`src/rtl/btn_hex_entry.sv`:
```
// Two-button hex argument entry: btn1 bumps the selected nibble, a short btn2
// press selects the next nibble, a long btn2 press offers the value over valid/ready.
module btn_hex_entry #(
  parameter int DEBOUNCE_CYCLES = 50000,
  parameter int LONG_CYCLES     = 25000000
) (
  input  logic        clk,
  input  logic        reset,
  input  logic        btn1_n,
  input  logic        btn2_n,
  output logic [15:0] value,
  output logic [1:0]  digit_sel,
  output logic        busy,
  output logic        arg_valid,
  output logic [15:0] arg_data,
  input  logic        arg_ready
);

  localparam int DB_W   = (DEBOUNCE_CYCLES > 2) ? $clog2(DEBOUNCE_CYCLES) : 1;
  localparam int LONG_W = $clog2(LONG_CYCLES + 1);

  typedef enum logic {S_EDIT, S_SEND} state_t;

  logic [1:0]        w_raw;
  logic [1:0]        w_db;
  logic [15:0]       w_value_inc;

  logic [1:0]        r_db_d;
  logic              r_press1;
  logic              r_release2;
  logic              r_long2;
  logic              r_long_seen;
  logic [LONG_W-1:0] r_hold_cnt;

  state_t            r_state;
  logic [15:0]       r_value;
  logic [1:0]        r_digit_sel;
  logic              r_busy;
  logic              r_arg_valid;
  logic [15:0]       r_arg_data;

  assign w_raw = {btn2_n, btn1_n};

  genvar gi;
  generate
    for (gi = 0; gi < 2; gi++) begin : g_btn
      logic            r_s1;
      logic            r_s2;
      logic            r_lvl;
      logic [DB_W-1:0] r_cnt;

      // Level flips only after DEBOUNCE_CYCLES consecutive differing samples.
      always_ff @(posedge clk) begin
        if (reset) begin
          r_s1  <= 1'b1;
          r_s2  <= 1'b1;
          r_lvl <= 1'b1;
          r_cnt <= '0;
        end else begin
          r_s1 <= w_raw[gi];
          r_s2 <= r_s1;
          if (r_s2 == r_lvl) begin
            r_cnt <= '0;
          end else if (r_cnt == DB_W'(DEBOUNCE_CYCLES - 1)) begin
            r_lvl <= r_s2;
            r_cnt <= '0;
          end else begin
            r_cnt <= r_cnt + 1'b1;
          end
        end
      end

      assign w_db[gi] = r_lvl;
    end

    for (gi = 0; gi < 4; gi++) begin : g_nib
      assign w_value_inc[4*gi +: 4] = r_value[4*gi +: 4] + {3'b000, r_digit_sel == 2'(gi)};
    end
  endgenerate

  always_ff @(posedge clk) begin
    if (reset) begin
      r_db_d      <= 2'b11;
      r_press1    <= 1'b0;
      r_release2  <= 1'b0;
      r_long2     <= 1'b0;
      r_long_seen <= 1'b0;
      r_hold_cnt  <= '0;
    end else begin
      r_db_d     <= w_db;
      r_press1   <= r_db_d[0] & ~w_db[0];
      r_release2 <= ~r_db_d[1] & w_db[1];
      r_long2    <= ~w_db[1] && (r_hold_cnt == LONG_W'(LONG_CYCLES - 1));
      if (w_db[1])
        r_hold_cnt <= '0;
      else if (r_hold_cnt != LONG_W'(LONG_CYCLES))
        r_hold_cnt <= r_hold_cnt + 1'b1;
      // Remembers a long press until its release, even if that release lands in SEND.
      if (r_long2)
        r_long_seen <= 1'b1;
      else if (r_release2)
        r_long_seen <= 1'b0;
    end
  end

  always_ff @(posedge clk) begin
    if (reset) begin
      r_state     <= S_EDIT;
      r_value     <= '0;
      r_digit_sel <= '0;
      r_busy      <= 1'b0;
      r_arg_valid <= 1'b0;
      r_arg_data  <= '0;
    end else begin
      case (r_state)
        S_EDIT: begin
          if (r_long2) begin
            r_state     <= S_SEND;
            r_busy      <= 1'b1;
            r_arg_valid <= 1'b1;
            r_arg_data  <= r_value;
          end else begin
            if (r_press1)
              r_value <= w_value_inc;
            if (r_release2 && !r_long_seen)
              r_digit_sel <= r_digit_sel + 2'd1;
          end
        end
        S_SEND: begin
          if (arg_ready) begin
            r_state     <= S_EDIT;
            r_busy      <= 1'b0;
            r_arg_valid <= 1'b0;
          end
        end
        default: r_state <= S_EDIT;
      endcase
    end
  end

  assign value     = r_value;
  assign digit_sel = r_digit_sel;
  assign busy      = r_busy;
  assign arg_valid = r_arg_valid;
  assign arg_data  = r_arg_data;

endmodule

```
`config.mk`:
```
export PLATFORM = ihp-sg13g2
export DESIGN_NAME = btn_hex_entry
export DESIGN_NICKNAME = d
export VERILOG_FILES = /design/src/rtl/btn_hex_entry.sv
export SDC_FILE = /design/constraint.sdc
export NUM_CORES = 1
export LEC_CHECK = 0
export ABC_AREA = 1
export ABC_CLOCK_PERIOD_IN_PS = 4000
export BUFFER_PORTS_ARGS = -buffer_cell sg13g2_buf_2
export CORE_ASPECT_RATIO = 1.4
export CORE_UTILIZATION = 63
export DETAILED_ROUTE_END_ITERATION = 16
export PLACE_DENSITY = 0.87
export SLEW_MARGIN = 20
export SYNTH_ARGS = -nofsm -noshare
export SYNTH_HDL_FRONTEND = slang
export SYNTH_SLANG_ARGS = --single-unit
export TNS_END_PERCENT = 50
```
`constraint.sdc`:
```
create_clock -name clk -period 4 [get_ports clk]
set_input_delay 0.2 -clock clk [delete_from_list [all_inputs] [get_ports clk]]
set_output_delay 0.2 -clock clk [all_outputs]
set_load 0.005 [all_outputs]
```
==> results.py, run 1 <==
metrics = {
    "floorplanning": {
        "die_w_um": 132.9,
        "dieArea_um2": 22850,
        "fp.coreArea_um2": 12890,
        "tap_cells": 0,
        "die_y_um": 172.0,
        "io-pin-count": 41,
        "initial_core_util_pct": 65.53,
        "rows": 35,
    },
    "logic_synthesis": {
        "synth_area_leaders": "dfrbpq_1, nor3_1, nor2_1, inv_1, nand2_1",
        "synth_cells": 508,
        "synth_cell_type_count": 26,
        "netlist_area_um2": 8448,
        "synth_common_cells": "dfrbpq_1, nor2_1, inv_1",
        "ys_warn_count": 1,
        "synth_area_leader_cell": "dfrbpq_1",
        "ys_ff_latch": 105,
        "synth_flop_cell": "dfrbpq_1",
        "synth.most_common_cell": "dfrbpq_1",
        "avgSynthCellArea_um2": 16.63,
        "ys_seq_area_share_pct": 60.89,
        "yosys.area.top_type_share_pct": 60.89,
    },
    "critical_path": {
        "worstSetupPathType": "flip-flop to flip-flop",
        "crit_path_end_kind": "flip-flop",
        "cp-start-kind": "flip-flop",
        "arrival_ps": 1780,
        "required_ps": 4210,
        "worst-r2r-setup-slack_ps": 2430,
        "cp_max_fo": 5,
    },
    "grt": {
        "grt_use_total_pct": 7.658,
        "grt_overflow": 0,
        "grt_pass1_wl_um": 20330,
        "grt_pass1_vias": 3520,
        "grt_max_degree": 17,
        "antenna_found_initial": 0,
    },
    "pwr": {
        "seq_power_share_pct": 71.2,
        "leakage_nw": 229.9,
        "p_clk_share_pct": 27.6,
        "powerDensity_nw_per_um2": 197.7,
        "swShare_pct": 13.08,
        "p_comb_share_pct": 1.2,
        "p_int_mw": 1.722,
        "peakVddDrop_mv": 1.421,
        "switching_power_mw": 0.2593,
    },
    "timing": {
        "rsz0062_at_grt": "no",
        "fmax_mhz": 638.8,
        "hold_slack_ps": 37.61,
        "setup_viol": 0,
        "drv_fanout": 1,
        "worst_pin_slew_ps": 283.3,
        "max_slew_margin_pct": 88.70,
        "finalCriticalPeriod_ps": 1565,
        "period_share_pct": 39.14,
        "final-max-slew-violation-count": 0,
        "clock_skew_ps": 3.818,
        "setup_tns_ps": 0,
        "finalHoldViolations": 0,
    },
    "cts": {
        "htree_levels": 4,
        "clock_latency_ps": 330,
        "clockRootBuffer": "buf_4",
        "clkSinkCount": 105,
        "cts_buffers": 17,
        "cts_tree": "done",
        "clk_pin_slew_ps": 40,
        "clockBufferDepth": 2,
    },
    "run_status": {
        "violations": "fanout limit",
        "run_status": "complete, but fails checks",
    },
    "finish": {
        "drive_gt1_share_pct": 11.49,
        "n_antenna_cell": 0,
        "synthToLayoutAreaGrowth_pct": 18.69,
        "fin_nets": 679,
    },
    "job": {
        "drv_cap": 0,
    },
    "min_path": {
        "hp-class": "input port to flip-flop",
    },
    "placed_design": {
        "hpwl_um": 9427,
        "port-buffer-count": 40,
        "globalplace.congestion": 0.4527,
    },
    "detailed_routing": {
        "drtIter0Drc": 187,
        "vias_per_cell": 5.258,
        "vias": 3570,
        "ant_nets": 0,
        "wl_per_cell_um": 17.62,
        "drc_errors": 0,
        "drt_first_pass_iters": 4,
        "routed_wirelength_um": 11960,
    },
}
## worst max-delay path, cell delays in order, from the launching register on
cell	delay [ps]
dfrbpq_1	220
nand2_2	70
nor3_2	90
nand4_1	270
nor3_2	180
nand4_1	240
nor3_2	180
nand2_2	90
nand2b_2	40
nor2b_2	90
## cell usage in the layout, fill, tap and decap left out
| cell type | instances |
|---|---|
| nand4_1 | 10 |
| buf_2 | 40 |
| inv_2 | 2 |
| nor2b_2 | 4 |
| buf_4 | 1 |
| nor3_1 | 66 |
| a21o_1 | 1 |
| inv_1 | 78 |
| buf_1 | 16 |
| nor3_2 | 8 |
| dlygate4sd3_1 | 1 |
| nand3b_1 | 2 |
| dfrbpq_1 | 105 |
| nor2_1 | 81 |
| xor2_1 | 1 |
| tiehi | 105 |
| nor4_1 | 6 |
| nand2_2 | 4 |
| nand2_1 | 41 |
| nand2b_1 | 7 |
| buf_8 | 16 |
| nand3_1 | 9 |
| and2_1 | 4 |
| nand2b_2 | 2 |
| nor2_2 | 1 |
| xnor2_1 | 3 |
| nor2b_1 | 8 |
| o21ai_1 | 24 |
| a21oi_1 | 32 |
| and3_1 | 1 |
## layout make-up
cell class,instances,area (um^2)
inverters,73,401.0
fillers,528,2865
tie cells,105,762.0
repair buffers,57,495.3
flip-flops and latches,105,5144
multi-input cells,315,2794
clock buffers,17,391.9
clock inverters,7,38.10
## routing by layer
metal | wire, um | vias to the layer above | GRT usage, % | part of all wire [%]
Metal1 | - | 1964 | - | -
Metal2 | 7097 | 1544 | 21.85 | 59
Metal3 | 4538 | 62 | 10.32 | 38
Metal4 | 326 | 0 | 0 | 2.7
Metal5 | 0 | - | 0 | 0
## power by group through the flow
stage	clock (mW)	sequential (mW)	combinational, mW
5_1_grt	0.601	1.41	0.0273
4_1_cts	0.560	1.41	0.0210
6_report	0.546	1.41	0.0236
2_1_floorplan	0	1.43	0.0169
3_5_place_dp	0	1.43	0.0210
3_3_place_gp	0	1.43	0.0206
## worst paths after layout
| kind | start | end | cells after the start |
|---|---|---|---|
| hold reg to reg | r_db_d[1] | r_release2 | 1 |
| hold / removal | btn1_n | g_btn[0].r_s1 | 2 |
| setup reg to reg | r_hold_cnt[3] | r_hold_cnt[21] | 9 |
| setup / recovery | r_hold_cnt[3] | r_hold_cnt[21] | 9 |
## through the flow
| step | setup slack [ps] | util (%) | total power [mW] | area (um^2) | instances |
|---|---|---|---|---|---|
| 3_3_place_gp | 2530 | 74.31 | 1.448 | 9580 | 654 |
| 6_report | 2435 | 77.78 | 1.982 | 10030 | 679 |
| 5_1_grt | 2245 | 77.78 | 2.038 | 10030 | 679 |
| 3_5_place_dp | 2458 | 74.31 | 1.449 | 9580 | 654 |
| 4_1_cts | 2437 | 77.65 | 1.993 | 10010 | 678 |
| 2_1_floorplan | 2674 | - | 1.444 | 9203 | 612 |
## sequential cells by signal, summed over array words and instances (netlist names)
register and count:
r_long2 1, value 16, digit_sel 2, r_long_seen 1
r_db_d 2, r_press1 1, g_btn.r_s1 2, arg_valid 1
arg_data 16, g_btn.r_lvl 2, g_btn.r_s2 2, r_hold_cnt 25
g_btn.r_cnt 32, r_state 1, r_release2 1
## kinds of logic after synthesis
family          count (synthesis)  share of synthesized area (%)
xor+xnor                        4                         0.6873
flops                         105                          60.89
compound gates                 57                          6.164
simple gates                  254                          26.22
buf+inv                        87                          5.949
other cells                     1                        0.08591
## repair_timing
item / in CTS / in global routing
resized for setup: 0 / 0
endpoints found under the hold margin: 0 / 1
setup buffers: 0 / 0
hold buffers: 0 / 1
No activity file was read; power rests on OpenSTA's default activity.
==> inputs of run 2 (changes only) <==
- ABC_AREA: 1 -> 0
- ABC_CLOCK_PERIOD_IN_PS: 4000 -> 1280
- CORE_UTILIZATION: 63 -> 54
- PLACE_DENSITY: 0.87 -> 0.78
- clock period: 4 -> 1.28 ns (I/O delays scaled with it)
==> run 2 against run 1 <==
The flow still finishes with violations (fanout limit). First-iteration DRC count up 36%. Clock-buffer cell count unchanged. Wire length is 15% higher. Via count is 9.4% higher. Synthesized cell count up 6.3%. Hold slack improved by 22 ps. Critical endpoint is now r_hold_cnt[24]. Largest cell class unchanged. Highest routed layer unchanged.
==> results.py, run 2 <==
metrics = {
    "timing": {
        "max_slew_margin_pct": 84.49,
        "rsz0062_at_grt": "no",
        "worst_pin_slew_ps": 388.9,
        "period_share_pct": 93.61,
        "finalCriticalPeriod_ps": 1198,
        "drv_fanout": 1,
        "clock_skew_ps": 6.320,
        "fmax_mhz": 834.6,
        "setup_viol": 0,
        "final-max-slew-violation-count": 0,
        "finalHoldViolations": 0,
        "setup_tns_ps": 0,
    },
    "logic_synthesis": {
        "synth_area_leader_cell": "dfrbpq_1",
        "synthMuxAreaShare_pct": 1.922,
        "avgSynthCellArea_um2": 17.48,
        "synth_comb_area_leader": "simple AND/OR/NAND/NOR gates",
        "synth_cells": 540,
        "yosys.area.top_type_share_pct": 54.49,
        "synth_area_leaders": "dfrbpq_1, nor2_1, nand2_1, xnor2_1, xor2_1",
        "netlist_area_um2": 9440,
        "ys_seq_area_share_pct": 54.49,
        "synth_xor_area_share_pct": 7.227,
        "yosys.area_share.simple_pct": 25.14,
        "synth_cell_type_count": 31,
        "ys_ff_latch": 105,
        "synth.most_common_cell": "dfrbpq_1",
        "synth_common_cells": "dfrbpq_1, nor2_1, nand2_1",
        "synth_flop_cell": "dfrbpq_1",
        "ys_warn_count": 1,
        "synth-compound-area-share_pct": 5.651,
    },
    "critical_path": {
        "critPathBufInv": 1,
        "worst-r2r-setup-slack_ps": 80,
        "cp_max_fo": 5,
        "crit_chain": "and4_1 > buf_1 > nand3_1 > nor4_1 > mux2_1",
        "worstSetupPathType": "flip-flop to flip-flop",
        "cp_slowest_cell": "dfrbpq_1",
        "crit_path_end_kind": "flip-flop",
        "required_ps": 1450,
        "cpPeakStageDelay_ps": 230,
        "arrival_ps": 1370,
        "crit_family": "simple AND/OR/NAND/NOR gates",
        "cp-start-kind": "flip-flop",
    },
    "detailed_routing": {
        "drtIter0Drc": 255,
        "routed_wirelength_um": 13710,
        "dr_wl_metal4_um": 330,
        "vias_per_cell": 5.494,
        "dr_wl_metal3_um": 5106,
        "drt_first_pass_iters": 6,
        "vias": 3906,
        "ant_nets": 0,
        "wl_metal2_um": 8277,
        "drc_errors": 0,
        "wl_per_cell_um": 19.29,
    },
    "finish": {
        "regMostFlops": "g_btn.r_cnt",
        "n_antenna_cell": 0,
        "fin_nets": 711,
        "stdcell_count": 711,
        "synthToLayoutAreaGrowth_pct": 19.87,
        "drive_gt1_share_pct": 10.55,
        "multiInputGateArea_um2": 3770,
        "largest_reg_flops": 32,
        "largestRegisters": "g_btn.r_cnt x32, r_hold_cnt x25",
        "final_cell_mix": "dfrbpq_1, tiehi, nor2_1, nand2_1, buf_2",
        "fill_cells": 840,
        "seq_area_um2": 5144,
    },
    "cts": {
        "cts_resized": 0,
        "clkSinkCount": 105,
        "clockBufferDepth": 2,
        "htree_levels": 4,
        "clockRootBuffer": "buf_8",
        "cts_buffers": 17,
        "cts_tree": "done",
        "clock_latency_ps": 290,
        "clk_pin_slew_ps": 30,
    },
    "pwr": {
        "peakVddDrop_mv": 6.166,
        "powerDensity_nw_per_um2": 644.9,
        "leakage_nw": 430.5,
    },
    "floorplanning": {
        "dieArea_um2": 28090,
        "fp.coreArea_um2": 17260,
        "tap_cells": 0,
        "rows": 41,
        "die_y_um": 191.4,
        "die_w_um": 146.7,
        "initial_core_util_pct": 54.70,
        "io-pin-count": 41,
    },
    "placed_design": {
        "globalplace.congestion": 0.4492,
        "hpwl_um": 10470,
        "dp.cells": 681,
        "port-buffer-count": 40,
    },
    "min_path": {
        "hp-class": "input port to flip-flop",
    },
    "run_status": {
        "violations": "fanout limit",
        "run_status": "complete, but fails checks",
    },
    "grt": {
        "grt_pass1_vias": 3831,
        "antenna_found_initial": 0,
        "grt_max_degree": 17,
        "grt_overflow": 0,
        "grt_pass1_wl_um": 23130,
        "grt_use_total_pct": 6.994,
    },
    "job": {
        "drv_cap": 0,
    },
}
==> run 2: cell count changes in the layout (fill, tap and decap cells not counted), sizes merged, moves of 13 or more <==
cell	delta
xnor2	+22
nand3	+14
nor3	-65
buf	+23
inv	-51
xor2	+21
or3	+13
nor2	-16
==> run 2: repair_timing <==
action	4_1_cts	5_1_grt
hold endpoints to repair	3	0
setup endpoints to repair	0	12
hold buffers	3	0
setup buffers	0	3
==> run 2: stage by stage <==
| step | setup slack [ps] | hold WS [ps] | power, mW | util [%] | instance area [um^2] |
|---|---|---|---|---|---|
| 6_report | 81.77 | 59.84 | 7.299 | 65.57 | 11320 |
| 4_1_cts | 44.16 | 54.67 | 7.350 | 65.40 | 11290 |
| 5_1_grt | 4.707 | 66.89 | 7.488 | 65.57 | 11320 |
| 2_1_floorplan | 195.1 | 169.2 | 4.520 | - | 10200 |
| 3_3_place_gp | 121.1 | 226.3 | 4.531 | 60.56 | 10450 |
| 3_5_place_dp | 78.37 | 226.7 | 4.532 | 60.56 | 10450 |
==> run 2: worst min-delay path, delay by kind of cell <==
family / cells / cell delay [ps]
buffers and inverters: 2 / 180
and+or+nand+nor: 1 / 80
==> run 2: final cells by class <==
cell class	instances	share of cell area [%]
tie cells	105	6.734
multi-input cells	373	33.32
repair buffers	82	6.477
inverters	22	1.058
clock buffers	17	6.622
flip-flops and latches	105	45.45
clock inverters	7	0.3367
==> run 2: metal layers <==
layer	part of all wire (%)	vias to the layer above	global-route usage [%]
Metal1	-	2130	-
Metal2	60	1696	20.14
Metal3	37	80	9.208
Metal4	2.4	0	0
Metal5	0	-	0
==> run 2: power breakdown <==
group          switching, mW  internal, mW  total [mW]
clock                  0.909          1.89        2.80
sequential           0.00299          4.42        4.42
combinational         0.0627        0.0187      0.0815
==> run 2: final timing paths <==
path,startpoint,end,cells past startpoint
worst min register to register,r_db_d[1],r_release2,1
worst max-delay path,r_hold_cnt[5],r_hold_cnt[24],5
worst min-delay path,reset,arg_valid,3
worst max register to register,r_hold_cnt[5],r_hold_cnt[24],5
==> run 2: cell families after synthesis <==
kind of cell | after synthesis
mux | 10
xor+xnor | 47
buf+inv | 61
flops | 105
simple gates | 259
other cells | 1
compound gates | 57
==> inputs of run 3 (changes only) <==
- ABC_CLOCK_PERIOD_IN_PS: 1280 -> 1000
- clock period: 1.28 -> 1 ns (I/O delays scaled with it)
==> run 3 against run 2 <==
Setup slack got worse by 120 ps. Maximum frequency increased by 15%. The run ends with fanout limit, setup timing unresolved. Hold slack improved by 180 ps. Largest cell class unchanged. Clock power increased by 34%. Global-route usage increased by 0.62 points. Critical path type unchanged. Non-clock buffer count increased by 89.
==> results.py, run 3 (synthesis gave the netlist of run 2 again) <==
metrics = {
    "timing": {
        "fmax_mhz": 961.7,
        "setup_viol": 14,
        "worst_pin_slew_ps": 199.0,
        "finalHoldViolations": 0,
        "rsz0062_at_grt": "yes",
        "final-max-slew-violation-count": 0,
        "finalCriticalPeriod_ps": 1040,
        "clock_skew_ps": 5.294,
        "period_share_pct": 104.0,
        "max_slew_margin_pct": 92.06,
        "drv_fanout": 1,
        "fin_ws_ps": -39.84,
    },
    "pwr": {
        "p_clk_share_pct": 39.3,
        "swShare_pct": 13.89,
        "totalPowerFinal_mw": 9.515,
        "p_comb_share_pct": 1.2,
        "switching_power_mw": 1.321,
        "p_int_mw": 8.194,
        "leakage_nw": 383.8,
        "powerDensity_nw_per_um2": 767.3,
        "peakVddDrop_mv": 10.08,
        "seq_power_share_pct": 59.5,
    },
    "grt": {
        "grt_use_metal2_pct": 22.61,
        "antenna_found_initial": 0,
        "grt_pass1_wl_um": 25040,
        "grt_pass1_vias": 4222,
        "use_metal4_pct": 0.03293,
        "grt_use_total_pct": 7.614,
        "grt_overflow": 0,
        "top_usage_layer": "Metal2",
        "grt_max_degree": 17,
        "use_metal3_pct": 9.483,
    },
    "floorplanning": {
        "die_y_um": 191.4,
        "io-pin-count": 41,
        "dieArea_um2": 28090,
        "rows": 41,
        "tap_cells": 0,
        "die_w_um": 146.7,
        "initial_core_util_pct": 54.70,
        "fp.coreArea_um2": 17260,
    },
    "placed_design": {
        "port-buffer-count": 40,
        "placed_cell_area_um2": 11030,
        "globalplace.congestion": 0.4464,
        "hpwl_um": 11420,
    },
    "min_path": {
        "hp-class": "flip-flop to flip-flop",
        "hold_start": "r_db_d[1]",
        "hold_end": "r_release2",
        "min_path_cells": 1,
    },
    "critical_path": {
        "cp_max_fo": 8,
        "crit_start": "r_hold_cnt[4]",
        "required_ps": 1170,
        "crit_path_end_kind": "flip-flop",
        "arrival_ps": 1210,
        "r2r-end": "r_hold_cnt[14]",
        "worstSetupPathType": "flip-flop to flip-flop",
        "cp-start-kind": "flip-flop",
        "r2r_cells": 6,
        "worst-r2r-setup-slack_ps": -40,
        "rr_startpoint": "r_hold_cnt[4]",
    },
    "finish": {
        "fin_nets": 800,
        "drive_gt1_share_pct": 18.69,
        "synthToLayoutAreaGrowth_pct": 31.37,
        "final_cell_mix": "buf_1, tiehi, dfrbpq_1, buf_2, nor2_1",
        "n_antenna_cell": 0,
        "largestRegisters": "g_btn.r_cnt x32, r_hold_cnt x25",
        "largest_reg_flops": 32,
        "final_common_cell": "buf_1",
        "fill_cells": 754,
        "fin_area_um2": 12400,
        "regMostFlops": "g_btn.r_cnt",
    },
    "detailed_routing": {
        "vias_per_cell": 5.325,
        "drc_errors": 0,
        "drt_first_pass_iters": 4,
        "drtIter0Drc": 273,
        "wl_per_cell_um": 19.47,
        "ant_nets": 0,
        "routed_wirelength_um": 15730,
        "vias": 4303,
    },
    "cts": {
        "clockBufferDepth": 2,
        "cts_buffers": 17,
        "htree_levels": 4,
        "clk_pin_slew_ps": 30,
        "clock_latency_ps": 300,
        "clockRootBuffer": "buf_8",
        "cts_tree": "done",
        "clkSinkCount": 105,
    },
    "run_status": {
        "run_status": "complete, but fails checks",
        "violations": "fanout limit, setup timing",
    },
    "job": {
        "drv_cap": 0,
    },
}
[run 3: critical path, cell delays in order, from the launching register on]
cell	delay, ps
dfrbpq_2	190
and4_2	210
nand4_1	140
buf_4	140
buf_8	80
o21ai_1	90
a21oi_1	70
[run 3: through the flow]
| stage | hold WS [ps] | setup TNS [ps] | instances | worst slack (ps) | util (%) |
|---|---|---|---|---|---|
| floorplan | 155.2 | -782.1 | 644 | -67.97 | - |
| global placement | 206.5 | -257.2 | 755 | -60.60 | 63.89 |
| detailed placement | 203.4 | -715.6 | 755 | -49.19 | 63.89 |
| CTS | 233.7 | -60.80 | 798 | -22.16 | 69.97 |
| global route | 243.9 | -2664 | 808 | -129.1 | 71.86 |
| finish | 237.2 | -197.2 | 808 | -39.84 | 71.86 |
[run 3: per-layer routing]
layer / share of wire (%) / wire length [um] / vias to the layer above
Metal5: 0 / 0 / -
Metal4: 3.3 / 522 / 0
Metal3: 35 / 5469 / 88
Metal2: 62 / 9738 / 1883
Metal1: - / - / 2332
[run 3: layout make-up]
cell class	instances	area, um^2	share of cell area [%]
Inverter	22	121.6	0.9803
Tie cell	105	762.0	6.145
Multi-Input combinational cell	373	3984	32.13
Clock buffer	25	807.4	6.511
Timing Repair Buffer	171	1499	12.08
Sequential cell	105	5189	41.84
Clock inverter	7	38.10	0.3072
[run 3: power by group through the flow]
stage / sequential, mW / combinational, mW / clock, mW
finish: 5.66 / 0.113 / 3.74
global route: 5.66 / 0.131 / 3.97
CTS: 5.66 / 0.104 / 3.80
detailed placement: 5.71 / 0.0936 / 0
global placement: 5.71 / 0.0913 / 0
floorplan: 5.71 / 0.0751 / 0
[run 3: worst max path at each step]
stage,end,slack [ps]
after CTS,r_hold_cnt[14],-20
final,r_hold_cnt[14],-40
after global routing,r_hold_cnt[14],-130
after detailed placement,r_hold_cnt[16],-50
after floorplan,g_btn[1].r_cnt[6],-70
after global placement,r_hold_cnt[24],-60
[run 3: what timing repair did]
item                       4_1_cts  5_1_grt
hold endpoints to repair         5        0
pin swaps                       19       39
setup buffers                    7       10
resized for setup               25       48
cloned                           0        0
setup endpoints to repair       32       72
hold buffers                     4        0
